## src/rtl/ball_motion_ctrl.sv

```systemverilog
// ---------------------------------------------------------------------------
// ball_motion_ctrl
//   Ball physics and board-to-board hand-off controller for two-board pong.
//   The ball advances one step every tick period. Each step applies a
//   horizontal move, periodic gravity and floor/ceiling bounces. Paddle hits
//   on the local (left) side are accepted. When the ball reaches the right
//   column it is handed to the peer board over a valid/ready channel, or it
//   bounces locally when the design is built for a single board.
//
// Ports
//   clk_25MHZ, reset_n           clock, asynchronous active-low reset
//   game_start                   serve request (1-cycle pulse)
//   collision, hit_speed         local paddle hit and the speed level it sets
//   ball_x, ball_y, ball_vy      registered ball position / signed velocity
//   dir_right                    ball travelling right (state decode)
//   game_over, miss_count        local miss flag and saturating miss counter
//   tx_valid/tx_ready, tx_*      outgoing ball hand-off {y, vy, grav, speed}
//   rx_valid/rx_ready, rx_*      incoming ball from the peer board
// ---------------------------------------------------------------------------
module ball_motion_ctrl #(
   parameter int COORD_W     = 10,
   parameter int VEL_W       = 8,
   parameter int X_MAX       = 620,
   parameter int Y_MAX       = 239,
   parameter int X_STEP      = 10,
   parameter int TICK_BASE   = 270000,
   parameter int GRAV_PERIOD = 4,
   parameter int VY_MAX      = 15,
   parameter int SERVE_Y     = 220,
   parameter int SERVE_VY    = 3,
   parameter int TWO_BOARD   = 1
) (
   input  logic               clk_25MHZ,
   input  logic               reset_n,
   input  logic               game_start,
   input  logic               collision,
   input  logic [1:0]         hit_speed,
   output logic [COORD_W-1:0] ball_x,
   output logic [COORD_W-1:0] ball_y,
   output logic [VEL_W-1:0]   ball_vy,
   output logic               dir_right,
   output logic               game_over,
   output logic [7:0]         miss_count,
   output logic               tx_valid,
   input  logic               tx_ready,
   output logic [COORD_W-1:0] tx_y,
   output logic [VEL_W-1:0]   tx_vy,
   output logic [1:0]         tx_grav,
   output logic [1:0]         tx_speed,
   input  logic               rx_valid,
   output logic               rx_ready,
   input  logic [COORD_W-1:0] rx_y,
   input  logic [VEL_W-1:0]   rx_vy,
   input  logic [1:0]         rx_grav,
   input  logic [1:0]         rx_speed
);

   localparam int TICK_W = (TICK_BASE < 2) ? 1 : $clog2(TICK_BASE + 1);
   // Signed width for y + vy so that both overshoot directions are visible.
   localparam int YW     = COORD_W + 2;

   localparam logic [COORD_W-1:0]      X_MAX_C     = COORD_W'(X_MAX);
   localparam logic [COORD_W:0]        X_MAX_W     = (COORD_W + 1)'(X_MAX);
   localparam logic [COORD_W-1:0]      X_STEP_C    = COORD_W'(X_STEP);
   localparam logic [COORD_W:0]        X_STEP_W    = (COORD_W + 1)'(X_STEP);
   localparam logic [COORD_W-1:0]      Y_MAX_C     = COORD_W'(Y_MAX);
   localparam logic signed [YW-1:0]    Y_MAX_S     = YW'(Y_MAX);
   localparam logic signed [YW-1:0]    Y_ZERO_S    = YW'(0);
   localparam logic [COORD_W-1:0]      SERVE_Y_C   = COORD_W'(SERVE_Y);
   localparam logic signed [VEL_W-1:0] SERVE_V_C   = VEL_W'(-SERVE_VY);
   localparam logic signed [VEL_W:0]   V_ONE       = (VEL_W + 1)'(1);
   localparam logic [1:0]              GRAV_LAST   = 2'(GRAV_PERIOD - 1);
   localparam logic [TICK_W-1:0]       TICK_BASE_C = TICK_W'(TICK_BASE);
   localparam logic [TICK_W-1:0]       TICK_ONE    = TICK_W'(1);

   typedef enum logic [2:0] {
      S_IDLE,
      S_RUN_R,
      S_RUN_L,
      S_HANDOFF,
      S_REMOTE,
      S_OVER
   } state_t;

   // Clamp a one-bit-wider signed velocity into +/-VY_MAX.
   function automatic logic signed [VEL_W-1:0] sat_vy(input logic signed [VEL_W:0] v);
      logic signed [VEL_W:0] lim;
      logic signed [VEL_W:0] r;
      lim = (VEL_W + 1)'(VY_MAX);
      r   = v;
      if (v > lim) begin
         r = lim;
      end else if (v < -lim) begin
         r = -lim;
      end
      return r[VEL_W-1:0];
   endfunction

   state_t                  state_q, state_d;
   logic [COORD_W-1:0]      x_q, x_d;
   logic [COORD_W-1:0]      y_q, y_d;
   logic signed [VEL_W-1:0] vy_q, vy_d;
   logic [1:0]              grav_q, grav_d;
   logic [1:0]              speed_q, speed_d;
   logic [TICK_W-1:0]       tick_q, tick_d;
   logic                    tx_valid_q, tx_valid_d;
   logic                    game_over_q, game_over_d;
   logic [7:0]              miss_q, miss_d;

   logic [TICK_W-1:0]       period;
   logic                    step;
   logic                    grav_wrap;
   logic [1:0]              grav_next;
   logic signed [VEL_W:0]   vy_ext;
   logic signed [VEL_W-1:0] vy_grav;
   logic signed [VEL_W-1:0] vy_step;
   logic signed [YW-1:0]    y_sum;
   logic [COORD_W-1:0]      y_step;
   logic [COORD_W:0]        x_fwd;
   logic                    rx_ready_int;
   logic                    rx_take;
   logic                    do_serve;
   logic                    do_load;

   assign rx_ready_int = (state_q == S_REMOTE) || ((TWO_BOARD != 0) && (state_q == S_IDLE));
   assign rx_take      = rx_valid && rx_ready_int;

   // Tick period and the per-step physics candidates (used only on a step).
   always_comb begin
      period = TICK_BASE_C >> speed_q;
      // Fastest speed levels on a tiny base period still step once per clock.
      if (period == '0) begin
         period = TICK_ONE;
      end
      step      = (tick_q == (period - TICK_ONE));

      grav_wrap = (grav_q == GRAV_LAST);
      grav_next = grav_wrap ? 2'd0 : (grav_q + 2'd1);
      vy_ext    = (VEL_W + 1)'(vy_q);
      vy_grav   = grav_wrap ? sat_vy(vy_ext + V_ONE) : vy_q;

      // Position uses the velocity from before this step's gravity update.
      y_sum     = $signed({2'b00, y_q}) + YW'(vy_q);
      if (y_sum >= Y_MAX_S) begin
         y_step  = Y_MAX_C;
         vy_step = -vy_grav;
      end else if (y_sum <= Y_ZERO_S) begin
         y_step  = '0;
         vy_step = -vy_grav;
      end else begin
         y_step  = y_sum[COORD_W-1:0];
         vy_step = vy_grav;
      end

      x_fwd = {1'b0, x_q} + X_STEP_W;
   end

   // Next-state and datapath updates.
   always_comb begin
      state_d     = state_q;
      x_d         = x_q;
      y_d         = y_q;
      vy_d        = vy_q;
      grav_d      = grav_q;
      speed_d     = speed_q;
      tick_d      = tick_q;
      tx_valid_d  = tx_valid_q;
      game_over_d = game_over_q;
      miss_d      = miss_q;
      do_serve    = 1'b0;
      do_load     = 1'b0;

      unique case (state_q)
         S_IDLE: begin
            // An incoming ball has priority over a local serve.
            if (rx_take) begin
               do_load = 1'b1;
            end else if (game_start) begin
               do_serve = 1'b1;
            end
         end
         S_RUN_R: begin
            if (step) begin
               tick_d = '0;
               grav_d = grav_next;
               vy_d   = vy_step;
               y_d    = y_step;
               if (x_fwd >= X_MAX_W) begin
                  x_d = X_MAX_C;
                  if (TWO_BOARD != 0) begin
                     state_d    = S_HANDOFF;
                     tx_valid_d = 1'b1;
                  end else begin
                     state_d = S_RUN_L;
                  end
               end else begin
                  x_d = x_fwd[COORD_W-1:0];
               end
            end else begin
               tick_d = tick_q + TICK_ONE;
            end
         end
         S_RUN_L: begin
            // A paddle hit pre-empts a step landing in the same cycle.
            if (collision) begin
               state_d = S_RUN_R;
               speed_d = hit_speed;
            end else if (step) begin
               tick_d = '0;
               grav_d = grav_next;
               vy_d   = vy_step;
               y_d    = y_step;
               if (x_q <= X_STEP_C) begin
                  x_d         = '0;
                  state_d     = S_OVER;
                  game_over_d = 1'b1;
                  if (miss_q != 8'hFF) begin
                     miss_d = miss_q + 8'd1;
                  end
               end else begin
                  x_d = x_q - X_STEP_C;
               end
            end else begin
               tick_d = tick_q + TICK_ONE;
            end
         end
         S_HANDOFF: begin
            // Payload is the frozen ball state, so it is stable until accepted.
            if (tx_valid_q && tx_ready) begin
               tx_valid_d = 1'b0;
               state_d    = S_REMOTE;
            end
         end
         S_REMOTE: begin
            if (rx_take) begin
               do_load = 1'b1;
            end
         end
         S_OVER: begin
            if (game_start) begin
               do_serve = 1'b1;
            end
         end
         default: begin
            state_d = S_IDLE;
         end
      endcase

      if (do_load) begin
         state_d = S_RUN_L;
         x_d     = X_MAX_C;
         y_d     = (rx_y > Y_MAX_C) ? Y_MAX_C : rx_y;
         vy_d    = sat_vy((VEL_W + 1)'($signed(rx_vy)));
         grav_d  = rx_grav;
         speed_d = rx_speed;
      end

      if (do_serve) begin
         state_d     = S_RUN_R;
         x_d         = '0;
         y_d         = SERVE_Y_C;
         vy_d        = SERVE_V_C;
         grav_d      = 2'd0;
         speed_d     = 2'd0;
         game_over_d = 1'b0;
      end

      if (state_d != state_q) begin
         tick_d = '0;
      end
   end

   always_ff @(posedge clk_25MHZ or negedge reset_n) begin
      if (!reset_n) begin
         state_q     <= S_IDLE;
         x_q         <= '0;
         y_q         <= SERVE_Y_C;
         vy_q        <= SERVE_V_C;
         grav_q      <= 2'd0;
         speed_q     <= 2'd0;
         tick_q      <= '0;
         tx_valid_q  <= 1'b0;
         game_over_q <= 1'b0;
         miss_q      <= 8'd0;
      end else begin
         state_q     <= state_d;
         x_q         <= x_d;
         y_q         <= y_d;
         vy_q        <= vy_d;
         grav_q      <= grav_d;
         speed_q     <= speed_d;
         tick_q      <= tick_d;
         tx_valid_q  <= tx_valid_d;
         game_over_q <= game_over_d;
         miss_q      <= miss_d;
      end
   end

   assign ball_x     = x_q;
   assign ball_y     = y_q;
   assign ball_vy    = vy_q;
   assign dir_right  = (state_q == S_RUN_R);
   assign game_over  = game_over_q;
   assign miss_count = miss_q;
   assign tx_valid   = tx_valid_q;
   assign tx_y       = y_q;
   assign tx_vy      = vy_q;
   assign tx_grav    = grav_q;
   assign tx_speed   = speed_q;
   assign rx_ready   = rx_ready_int;

endmodule

```

## config.mk

```make
export PLATFORM = ihp-sg13g2
export DESIGN_NAME = ball_motion_ctrl
export DESIGN_NICKNAME = d
export VERILOG_FILES = /design/src/rtl/ball_motion_ctrl.sv
export SDC_FILE = /design/constraint.sdc
export NUM_CORES = 1
export LEC_CHECK = 0
export CORE_MARGIN = 20
export CORE_UTILIZATION = 65
export CTS_BUF_LIST = sg13g2_buf_4
export DETAILED_ROUTE_END_ITERATION = 10
export DONT_BUFFER_PORTS = 1
export PLACE_DENSITY = 0.83
export SLEW_MARGIN = 30
export SYNTH_ARGS = -nofsm -noshare
export SYNTH_HDL_FRONTEND = slang
export SYNTH_SLANG_ARGS = --single-unit
```

## constraint.sdc

```tcl
create_clock -name clk_25MHZ -period 2.55 [get_ports clk_25MHZ]
set_input_delay 0.51 -clock clk_25MHZ [delete_from_list [all_inputs] [get_ports clk_25MHZ]]
set_output_delay 0.51 -clock clk_25MHZ [all_outputs]
set_load 0.05 [all_outputs]
```

==> results of run 1 <==
==> kinds of logic after synthesis <==
| group | Yosys count | synth area share |
|---|---|---|
| multiplexers | 9 | 0.01731 |
| buffers and inverters | 122 | 0.1096 |
| AND/OR/NAND/NOR | 340 | 0.3171 |
| XOR/XNOR | 37 | 0.05693 |
| other | 1 | 0.0007693 |
| flip-flops | 61 | 0.3167 |
| AO/OA/AOI/OAI | 165 | 0.1815 |
==> worst max-delay path: stages (launching register included) <==
cell and delay, ns:
sg13g2_dfrbpq_1 0.19, sg13g2_buf_1 0.38, sg13g2_nor2b_1 0.13, sg13g2_a21oi_1 0.12, sg13g2_a21o_1 0.09, sg13g2_nand4_1 0.20, sg13g2_a221oi_1 0.23, sg13g2_nor3_1 0.10
sg13g2_a22oi_1 0.24, sg13g2_and2_2 0.20, sg13g2_mux2_1 0.16, sg13g2_a21o_1 0.10
==> routing by layer <==
layer   routed length [um]  vias up  part of all wire
Metal3                8660      263              0.43
Metal1                   -     2531                 -
Metal5                  10        -           0.00050
Metal2               10160     2435              0.50
Metal4                1295        3             0.064
==> cell usage in the layout, fill, tap and decap left out, types with 13 or more instances in the layout <==
cell             count
sg13g2_a21o_1       20
sg13g2_nand2b_1     17
sg13g2_nand2_1      65
sg13g2_nor2b_1      13
sg13g2_buf_1        52
sg13g2_nand3_1      36
sg13g2_a21oi_1      47
sg13g2_inv_1        41
sg13g2_buf_4        17
sg13g2_and2_1       19
sg13g2_dfrbpq_1     61
sg13g2_a221oi_1     21
sg13g2_a22oi_1      13
sg13g2_o21ai_1      63
sg13g2_nand4_1      24
sg13g2_xor2_1       16
sg13g2_nor2_1       89
sg13g2_nor3_1       31
sg13g2_xnor2_1      21
==> area by class of cell <==
cell class	instances	area share
clock buffer	17	0.02658
timing repair buffer	52	0.04065
multi-input combinational	551	0.5822
inverter	39	0.02306
sequential	61	0.3219
clock inverter	3	0.001759
tie	5	0.003909
==> how the worst max path moves through the flow <==
stage,to,depth (start not counted)
floorplan,ball_vy[5]$_DFFE_PN1P_,14
global placement,ball_vy[5]$_DFFE_PN1P_,11
detailed placement,ball_vy[5]$_DFFE_PN1P_,11
CTS,ball_vy[5]$_DFFE_PN1P_,11
global route,ball_vy[1]$_DFFE_PN0P_,11
finish,ball_vy[5]$_DFFE_PN1P_,11
==> sequential cells by signal, indices dropped and copies added (netlist names) <==
name        cells
tx_valid        1
state_q         3
tx_grav         2
tx_speed        2
miss_count      8
ball_vy         8
tick_q         19
ball_y          8
ball_x          9
game_over       1
==> metrics by stage <==
stage	hold WS (ns)	util	worst slack, ns	std cells	power, mW
2_1_floorplan	0.2802	-	0.4546	739	4.486
5_1_grt	0.3093	0.6603	0.1065	728	5.610
6_report	0.3154	0.6603	0.2801	728	5.302
3_3_place_gp	0.2970	0.6415	0.3749	708	4.669
3_5_place_dp	0.3036	0.6415	0.3334	708	4.769
4_1_cts	0.3163	0.6603	0.3086	728	5.255
==> synth_stat cells, types with 2 or more instances <==
master           count  area share
sg13g2_nand4_1      24       0.028
sg13g2_xor2_1       16       0.025
sg13g2_or2_1        11       0.011
sg13g2_or3_1         6      0.0081
sg13g2_mux2_1        9       0.017
sg13g2_buf_8         4       0.010
sg13g2_o21ai_1      63       0.061
sg13g2_nand3b_1      6      0.0081
sg13g2_dfrbpq_1     61        0.32
sg13g2_nor3_1       31       0.030
sg13g2_a21oi_1      47       0.045
sg13g2_a221oi_1     21       0.032
sg13g2_buf_2         7      0.0067
sg13g2_xnor2_1      21       0.032
sg13g2_nor2b_1      13       0.013
sg13g2_and4_1        6      0.0092
sg13g2_nor4_2        2      0.0046
sg13g2_inv_1        38       0.022
sg13g2_or4_1         2      0.0031
sg13g2_and2_1       19       0.018
sg13g2_nand2_1      65       0.050
sg13g2_a21o_1       20       0.027
sg13g2_nand2b_1     17       0.016
sg13g2_and3_1        3      0.0040
sg13g2_a22oi_1      13       0.015
sg13g2_buf_4        14       0.022
sg13g2_nor2_1       89       0.068
sg13g2_buf_1        57       0.044
sg13g2_nor4_1        6      0.0069
sg13g2_nand3_1      36       0.035
==> power by group through the flow <==
stage	registers (mW)	logic [mW]	clock network, mW
after floorplan	1.98	2.51	0
after global placement	2.02	2.65	0
after detailed placement	2.03	2.74	0
after CTS	2.01	2.75	0.493
after global routing	2.04	3.03	0.534
final	2.01	2.80	0.491
==> metrics.txt, run 1 <==
Core ar. 14060 sq um; post-synthesis instance total 735; root cell of the clock tree sg13g2_buf_4; worst slew margin relative to its limit 0.7721; fin crit period 2.270 ns; status finished with violations; sequential-to-total area share from yosys stat 0.3167; destination of the worst register-to-register timing path ball_vy[5]$_DFFE_PN1P_; violations in the final reports fanout limit; switching fraction of total power 0.4657; Storage cell area 2988 sq um; FMAX 440.5 MHz; total leakage power 339.2 nW; Power Internal 2.833 mW; Worst Path Max Fanout 6; hold-fix buffer count after cts 0; number of instances resized during post-cts repair 0; sequential group share of total power 0.380; flip-flop cell with the highest count after synthesis sg13g2_dfrbpq_1; final standard cell area without fillers 9284 sq um; combined area of the multi-input logic cells 5405 sq um; count of distinct cell types in the synthesized netlist 38; kind of critical path flip-flop to flip-flop; power density cells 571.1 nW/um^2; class of the tightest hold or removal check input pin to asynchronous set/reset pin; drt initial violations 478; Initial Utilization 0.6710; Worst IR Drop VDD 6426 uV; Clock power frac 0.093; first-pass iteration count of the detailed router 4; filler cell count 720; final-report max-slew violation count 0; Metal4 track demand over resource in global routing 0.003340; gr usage total 0.1049; vias per cell 7.187; vertical extent of the die 160.5 um; net switching power figure 2.469 mW; most used routing layer Metal2; final sum of negative setup slack 0 ns; pins over their fanout limit 1; Routed WL 20130 um; vias in the first global route 4825; remaining routing DRC violations 0; Placed Instance Area 9021 sq um; area of the mapped netlist 9435 sq um; Vias 5232; width of the die 160.5 um; area enclosed by the die boundary 25750 sq um; Critical R2R Launch ball_y[0]$_DFFE_PN0P_; clock tree buffer depth 2; Final GP Congestion 0.5392; top-level I/O count 92; post-route clock skew 0.01217 ns; area growth from synthesis to final layout -1.596%; setup-violating endpoint count in the final report 0; Max Cap Viol 0; fraction of final layout cells with drive strength greater than 1 0.03434; first-pass GRT wire length 31770 um; number of routed nets with antenna violations 0; initial antenna violation count 0; clock transition time at the flip-flop clock pins of the worst setup and hold paths 0.05 ns; Critical Path Source Type flip-flop; NumNets Final 757; TritonCTS Buffers 17; endpoint type of the worst setup path flip-flop; Crit path arrival time 2.44 ns; total congestion overflow 0; diode count 0; unrepaired setup endpoints after global routing false; warning count from the yosys run 1; Worst Max-Slew Pin Slew 0.5716 ns; global routing Metal2 resource utilization 0.2762; routing usage on Metal3 0.1549; CTS tree done; mean area per synthesized cell 12.84 sq um; insertion delay of the later-clocked pin in the worst-skew pair 0.29 ns; standard-cell row count 31; required time at the endpoint of the critical path 2.72 ns; number of H-tree levels 4; start point of the critical path ball_y[0]$_DFFE_PN0P_; share of the cycle needed by the critical path after routing 0.8902; fraction of power consumed by combinational cells 0.528; post-synthesis register bit count 61; count of input and output buffers 0; final routed wire length divided by cell count 27.65 um; R2R setup slack 0.28 ns; Fin. Hold Viols 0; count of inserted tapcells 0; number of sinks on the clock net 61; largest net degree at the start of global routing 62; Detail Placement HPWL 15740 um; number of cells on the worst reg-to-reg path 11; postcts setup bufs 0
(Power assumes the default switching activity.)
==> run 2: changes to the inputs <==
MAX_ROUTING_LAYER = Metal4   (was default)
SETUP_SLACK_MARGIN = 0.15   (was default)
SLEW_MARGIN = default   (was 30)
==> metrics.txt, run 2 (synthesis results as in run 1) <==
count of input and output buffers 0 (unchanged); Worst Hold Endpoint ball_y[6]$_DFFE_PN1P_; share of the cycle needed by the critical path after routing 0.8837 (-0.006469); first-pass iteration count of the detailed router 5 (+1); Final GP Congestion 0.6700 (+24%); fin crit period 2.253 ns (-0.01650 ns); number of cells on the worst reg-to-reg path 11 (unchanged); violations in the final reports fanout limit; diode count 0 (unchanged); initial antenna violation count 0 (unchanged); fraction of final layout cells with drive strength greater than 1 0.03689 (+0.002545); FMAX 443.8 MHz (+0.73%); setup-violating endpoint count in the final report 0 (unchanged); kind of critical path flip-flop to flip-flop; clock tree buffer depth 2 (unchanged); Crit path arrival time 2.42 ns (-0.02 ns); total leakage power 337.4 nW (-0.52%); area growth from synthesis to final layout -1.250%; largest net degree at the start of global routing 62 (unchanged); TritonCTS Buffers 17 (unchanged); count of inserted tapcells 0 (unchanged); Worst Max-Slew Pin Slew 0.5724 ns (+0.0008656 ns); Power Internal 2.848 mW (+0.54%); Clock power frac 0.092 (about the same); area enclosed by the die boundary 25750 sq um (unchanged); Worst IR Drop VDD 6654 uV (+3.5%); most common cell after layout, fill and taps aside sg13g2_nor2_1; Fin. Hold Viols 0 (unchanged); Critical R2R Launch ball_vy[2]$_DFFE_PN1P_; number of sinks on the clock net 61 (unchanged); number of routed nets with antenna violations 0 (unchanged); Hold Path Cell Cnt 2; routing usage on Metal3 0.1560 (+0.001078); width of the die 160.5 um (unchanged); net switching power figure 2.469 mW (about the same); unrepaired setup endpoints after global routing false; sequential group share of total power 0.379 (about the same); required time at the endpoint of the critical path 2.71 ns (about the same); Routed WL 20110 um (about the same); CTS tree done; standard-cell row count 31 (unchanged); Max Cap Viol 0 (unchanged); worst path setup slack after routing 0.2966 ns (+0.01650 ns); top-level I/O count 92 (unchanged); Detail Placement HPWL 15740 um (unchanged); Metal4 track demand over resource in global routing 0.003868 (+0.0005274); clock transition time at the flip-flop clock pins of the worst setup and hold paths 0.05 ns (about the same); power density cells 570.8 nW/um^2 (about the same); final sum of negative setup slack 0 ns (unchanged); most used routing layer Metal2; Critical Path Source Type flip-flop; top library cells by usage in the layout, fill and taps aside 89 x sg13g2_nor2_1, 65 x sg13g2_nand2_1, 63 x sg13g2_o21ai_1; most flop-heavy register tick_q; number of flip-flops in the largest register 19 (unchanged); destination of the worst register-to-register timing path ball_vy[5]$_DFFE_PN1P_; first-pass GRT wire length 31820 um (+0.14%); Initial Utilization 0.6710 (unchanged); pins over their fanout limit 1 (unchanged); NumNets Final 761 (+0.53%); number of H-tree levels 4 (unchanged); insertion delay of the later-clocked pin in the worst-skew pair 0.29 ns (about the same); pre-CTS WS 0.3334 ns (unchanged); vertical extent of the die 160.5 um (unchanged); post-route clock skew 0.01233 ns (+0.0001616 ns); Worst Path Max Fanout 7 (+1); total congestion overflow 0 (unchanged); vias per cell 7.193 (about the same); Vias 5265 (+0.63%); endpoint type of the worst setup path flip-flop; fraction of power consumed by combinational cells 0.529 (about the same); switching fraction of total power 0.4643 (-0.001324); status finished with violations; gr usage total 0.1455 (+0.04065); filler cell count 720 (unchanged); hold-fix buffer count after cts 0 (unchanged); R2R setup slack 0.30 ns (+0.02 ns); drt initial violations 542 (+13%); global routing Metal2 resource utilization 0.2736 (-0.002637); final routed wire length divided by cell count 27.47 um (-0.64%); root cell of the clock tree sg13g2_buf_4; final-report max-slew violation count 0 (unchanged); class of the tightest hold or removal check flip-flop to flip-flop; remaining routing DRC violations 0 (unchanged); Core ar. 14060 sq um (unchanged); vias in the first global route 4867 (+0.87%); worst slew margin relative to its limit 0.7717 (about the same); HP Start ball_y[6]$_DFFE_PN1P_
## run 2: area by class of cell
cell class / count / area (sq um) / share of cell area
clock buffer: 17 / 246.8 / 0.02648
clock inverter: 3 / 16.33 / 0.001753
inverter: 39 / 214.1 / 0.02298
multi-input combinational: 551 / 5405 / 0.5801
sequential: 61 / 2988 / 0.3207
tie: 5 / 36.29 / 0.003895
timing repair buffer: 56 / 410.1 / 0.04401
## run 2: per-layer routing
layer   routed length (um)  up-vias
Metal1                   -     2540
Metal4                1555        0
Metal5                   0        -
Metal2                9901     2424
Metal3                8653      301
## run 2: how the worst max path moves through the flow
stage / from / end / slack [ns] / cells after the start
floorplan: ball_y[1]$_DFFE_PN0P_ / ball_vy[5]$_DFFE_PN1P_ / 0.45 / 14
global placement: ball_y[0]$_DFFE_PN0P_ / ball_vy[5]$_DFFE_PN1P_ / 0.37 / 11
detailed placement: ball_y[0]$_DFFE_PN0P_ / ball_vy[5]$_DFFE_PN1P_ / 0.33 / 11
CTS: ball_y[0]$_DFFE_PN0P_ / ball_vy[5]$_DFFE_PN1P_ / 0.31 / 11
global route: ball_vy[1]$_DFFE_PN0P_ / ball_vy[1]$_DFFE_PN0P_ / 0.18 / 10
finish: ball_vy[2]$_DFFE_PN1P_ / ball_vy[5]$_DFFE_PN1P_ / 0.30 / 11
## run 2: timing repair
| item | CTS | global route |
|---|---|---|
| gates resized for setup | 0 | 1 |
| setup buffers | 0 | 4 |
| endpoints found under the setup margin | 0 | 4 |
## run 2: critical path, stage by stage, from the launching register on
cell and delay (ns):
sg13g2_dfrbpq_1 0.26, sg13g2_buf_1 0.15, sg13g2_or2_1 0.17, sg13g2_and2_1 0.13, sg13g2_o21ai_1 0.11, sg13g2_a221oi_1 0.26, sg13g2_a21o_1 0.21, sg13g2_nand3_1 0.11
sg13g2_a22oi_1 0.26, sg13g2_and2_2 0.20, sg13g2_mux2_1 0.16, sg13g2_a21o_1 0.10
## run 2: per-stage QoR
stage	util	instance area (sq um)	hold slack, ns	total power [mW]	cells
floorplan	-	9464	0.2802	4.486	739
global route	0.6626	9317	0.3120	5.631	732
finish	0.6626	9317	0.3150	5.318	732
global placement	0.6415	9021	0.2970	4.669	708
detailed placement	0.6415	9021	0.3036	4.769	708
CTS	0.6603	9284	0.3163	5.255	728
## run 2: power groups by stage
stage                     logic (mW)  clock network (mW)  registers, mW
after CTS                       2.75               0.493           2.01
after global placement          2.65                   0           2.02
after detailed placement        2.74                   0           2.03
after floorplan                 2.51                   0           1.98
after global routing            3.05               0.532           2.04
final                           2.81               0.490           2.01
==> run 3: changes to the inputs <==
CELL_PAD_IN_SITES_DETAIL_PLACEMENT = 0   (was default)
CELL_PAD_IN_SITES_GLOBAL_PLACEMENT = 1   (was default)
CORE_UTILIZATION = 54   (was 65)
PLACE_DENSITY = default   (was 0.83)
PLACE_DENSITY_LB_ADDON = 0.1   (was default)
SLEW_MARGIN = 20   (was default)
clock period = 2.6 ns   (was 2.55 ns; I/O delays follow)
==> metrics.txt, run 3 (synthesis results as in run 1) <==
Overall Power 5.266 mW (-0.99%); count of inserted tapcells 0 (unchanged); vertical extent of the die 172.2 um (+7.3%); FMAX 444.2 MHz (+0.10%); CTS tree done; kind of critical path flip-flop to flip-flop; TritonCTS Buffers 17 (unchanged); top-level I/O count 92 (unchanged); Worst IR Drop VDD 11360 uV (+71%); Clock power frac 0.094 (+0.002); Critical R2R Launch ball_y[1]$_DFFE_PN0P_; number of sinks on the clock net 61 (unchanged); standard-cell row count 34 (+9.7%); fraction of power consumed by combinational cells 0.534 (+0.005); first-pass GRT wire length 33360 um (+4.9%); endpoint type of the worst setup path flip-flop; Power Internal 2.812 mW (-1.3%); unrepaired setup endpoints after global routing false; Storage cell area 2990 sq um (about the same); clock tree buffer depth 2 (unchanged); clock transition time at the flip-flop clock pins of the worst setup and hold paths 0.05 ns (about the same); initial antenna violation count 0 (unchanged); status finished with violations; setup-violating endpoint count in the final report 0 (unchanged); violations in the final reports fanout limit; remaining routing DRC violations 0 (unchanged); pins over their fanout limit 1 (unchanged); crit-path most repeated cell sg13g2_a221oi_1; switching fraction of total power 0.4659 (+0.001576); area enclosed by the die boundary 29650 sq um (+15%); drt initial violations 385 (-29%); Worst Path Max Fanout 7 (unchanged); count of input and output buffers 0 (unchanged); Vias 5121 (-2.7%); root cell of the clock tree sg13g2_buf_4; Max Cap Viol 0 (unchanged); Detail Placement HPWL 16290 um (+3.5%); required time at the endpoint of the critical path 2.73 ns (+0.02 ns); filler cell count 986 (+37%); share of the cycle needed by the critical path after routing 0.8658 (-0.01790); Crit path arrival time 2.38 ns (-0.04 ns); fraction of final layout cells with drive strength greater than 1 0.04098 (+0.004098); diode count 0 (unchanged); Fin. Hold Viols 0 (unchanged); Initial Utilization 0.5561 (-0.1148); worst slew margin relative to its limit 0.7496 (-0.02215); sequential group share of total power 0.372 (-0.007); final sum of negative setup slack 0 ns (unchanged); fin crit period 2.251 ns (-0.002357 ns); number of routed nets with antenna violations 0 (unchanged); crit-path max cell delay 0.29 ns (+0.03 ns); insertion delay of the later-clocked pin in the worst-skew pair 0.28 ns (about the same); vias per cell 6.996 (-2.7%); hold-fix buffer count after cts 0 (unchanged); first-pass iteration count of the detailed router 4 (-1); NumNets Final 761 (unchanged); post-route clock skew 0.009438 ns (-0.002895 ns); final standard cell area without fillers 9333 sq um (+0.18%); Worst Max-Slew Pin Slew 0.6280 ns (+0.05554 ns); total leakage power 509.6 nW (+51%); most flop-heavy register tick_q; total congestion overflow 0 (unchanged); most common cell after layout, fill and taps aside sg13g2_nor2_1; Routed WL 21160 um (+5.2%); gr usage total 0.1368 (-0.008779); Placed Instance Area 8999 sq um (-0.24%); largest net degree at the start of global routing 62 (unchanged); combined area of the multi-input logic cells 5405 sq um (unchanged); vias in the first global route 5116 (+5.1%); final routed wire length divided by cell count 28.90 um (+5.2%); net switching power figure 2.453 mW (-0.65%); class of the tightest hold or removal check input pin to asynchronous set/reset pin; master of the slowest instance on the critical path sg13g2_a221oi_1; start point of the critical path ball_y[1]$_DFFE_PN0P_; chain of cells forming the critical path or2_1, a221oi_1, o21ai_1, a21o_1, a221oi_1, nand3_1, a22oi_1, nand2_2, mux2_1, nor4_2; area growth from synthesis to final layout -1.077%; number of H-tree levels 4 (unchanged); top library cells by usage in the layout, fill and taps aside 89 x sg13g2_nor2_1, 65 x sg13g2_nand2_1, 63 x sg13g2_o21ai_1; final-report max-slew violation count 0 (unchanged); Final GP Congestion 0.6395 (-4.6%); power density cells 564.2 nW/um^2 (-1.2%); width of the die 172.2 um (+7.3%); Crit path buffers/inverters 0 (-1); Core ar. 16960 sq um (+21%); number of flip-flops in the largest register 19 (unchanged); Critical Path Source Type flip-flop; Top delay family on crit path compound AO/OA/AOI/OAI gates
[run 3: repair_timing]
item | CTS | global route
setup buffers | 0 | 7
endpoints found under the hold margin | 0 | 0
endpoints found under the setup margin | 0 | 21
gates resized for setup | 0 | 2
[run 3: through the flow]
stage	hold slack, ns	worst slack, ns	utilization	cells
6_report	0.3346	0.3490	0.5502	732
5_1_grt	0.3194	0.1653	0.5502	732
4_1_cts	0.3332	0.1748	0.5460	725
3_5_place_dp	0.3196	0.1699	0.5305	705
3_3_place_gp	0.3119	0.2368	0.5305	705
2_1_floorplan	0.2802	0.5046	-	739
[run 3: layer usage]
metal	up-vias	wire, um	GRT usage
Metal2	2411	10270	0.2367
Metal5	-	0	-
Metal1	2539	-	-
Metal3	171	9868	0.1629
Metal4	0	1019	0.002953
[run 3: area by class of cell]
cell class,instances,share of cell area
repair buffers,56,0.04549
tie cells,5,0.003888
multi-input cells,551,0.5791
clock buffers,17,0.02644
flip-flops and latches,61,0.3204
inverters,39,0.02294
clock inverters,3,0.001750
[run 3: path summary, 6_finish.rpt]
kind / to / slack, ns / depth (start not counted)
max in group asynchronous: state_q[0]$_DFF_PN0_ / 2.18 / 0
min in group clk_25MHZ: ball_y[6]$_DFFE_PN1P_ / 0.33 / 2
max: ball_vy[1]$_DFFE_PN0P_ / 0.35 / 10
max reg2reg: ball_vy[1]$_DFFE_PN0P_ / 0.35 / 10
min reg2reg: ball_y[6]$_DFFE_PN1P_ / 0.33 / 2
min: ball_y[6]$_DFFE_PN1P_ / 0.33 / 0
[run 3: power by group through the flow]
stage               clock network, mW  registers (mW)  logic [mW]
floorplan                           0            1.94        2.46
detailed placement                  0            1.97        2.73
CTS                             0.506            1.96        2.75
finish                          0.493            1.96        2.81
global route                    0.543            1.99        3.10
global placement                    0            1.97        2.69
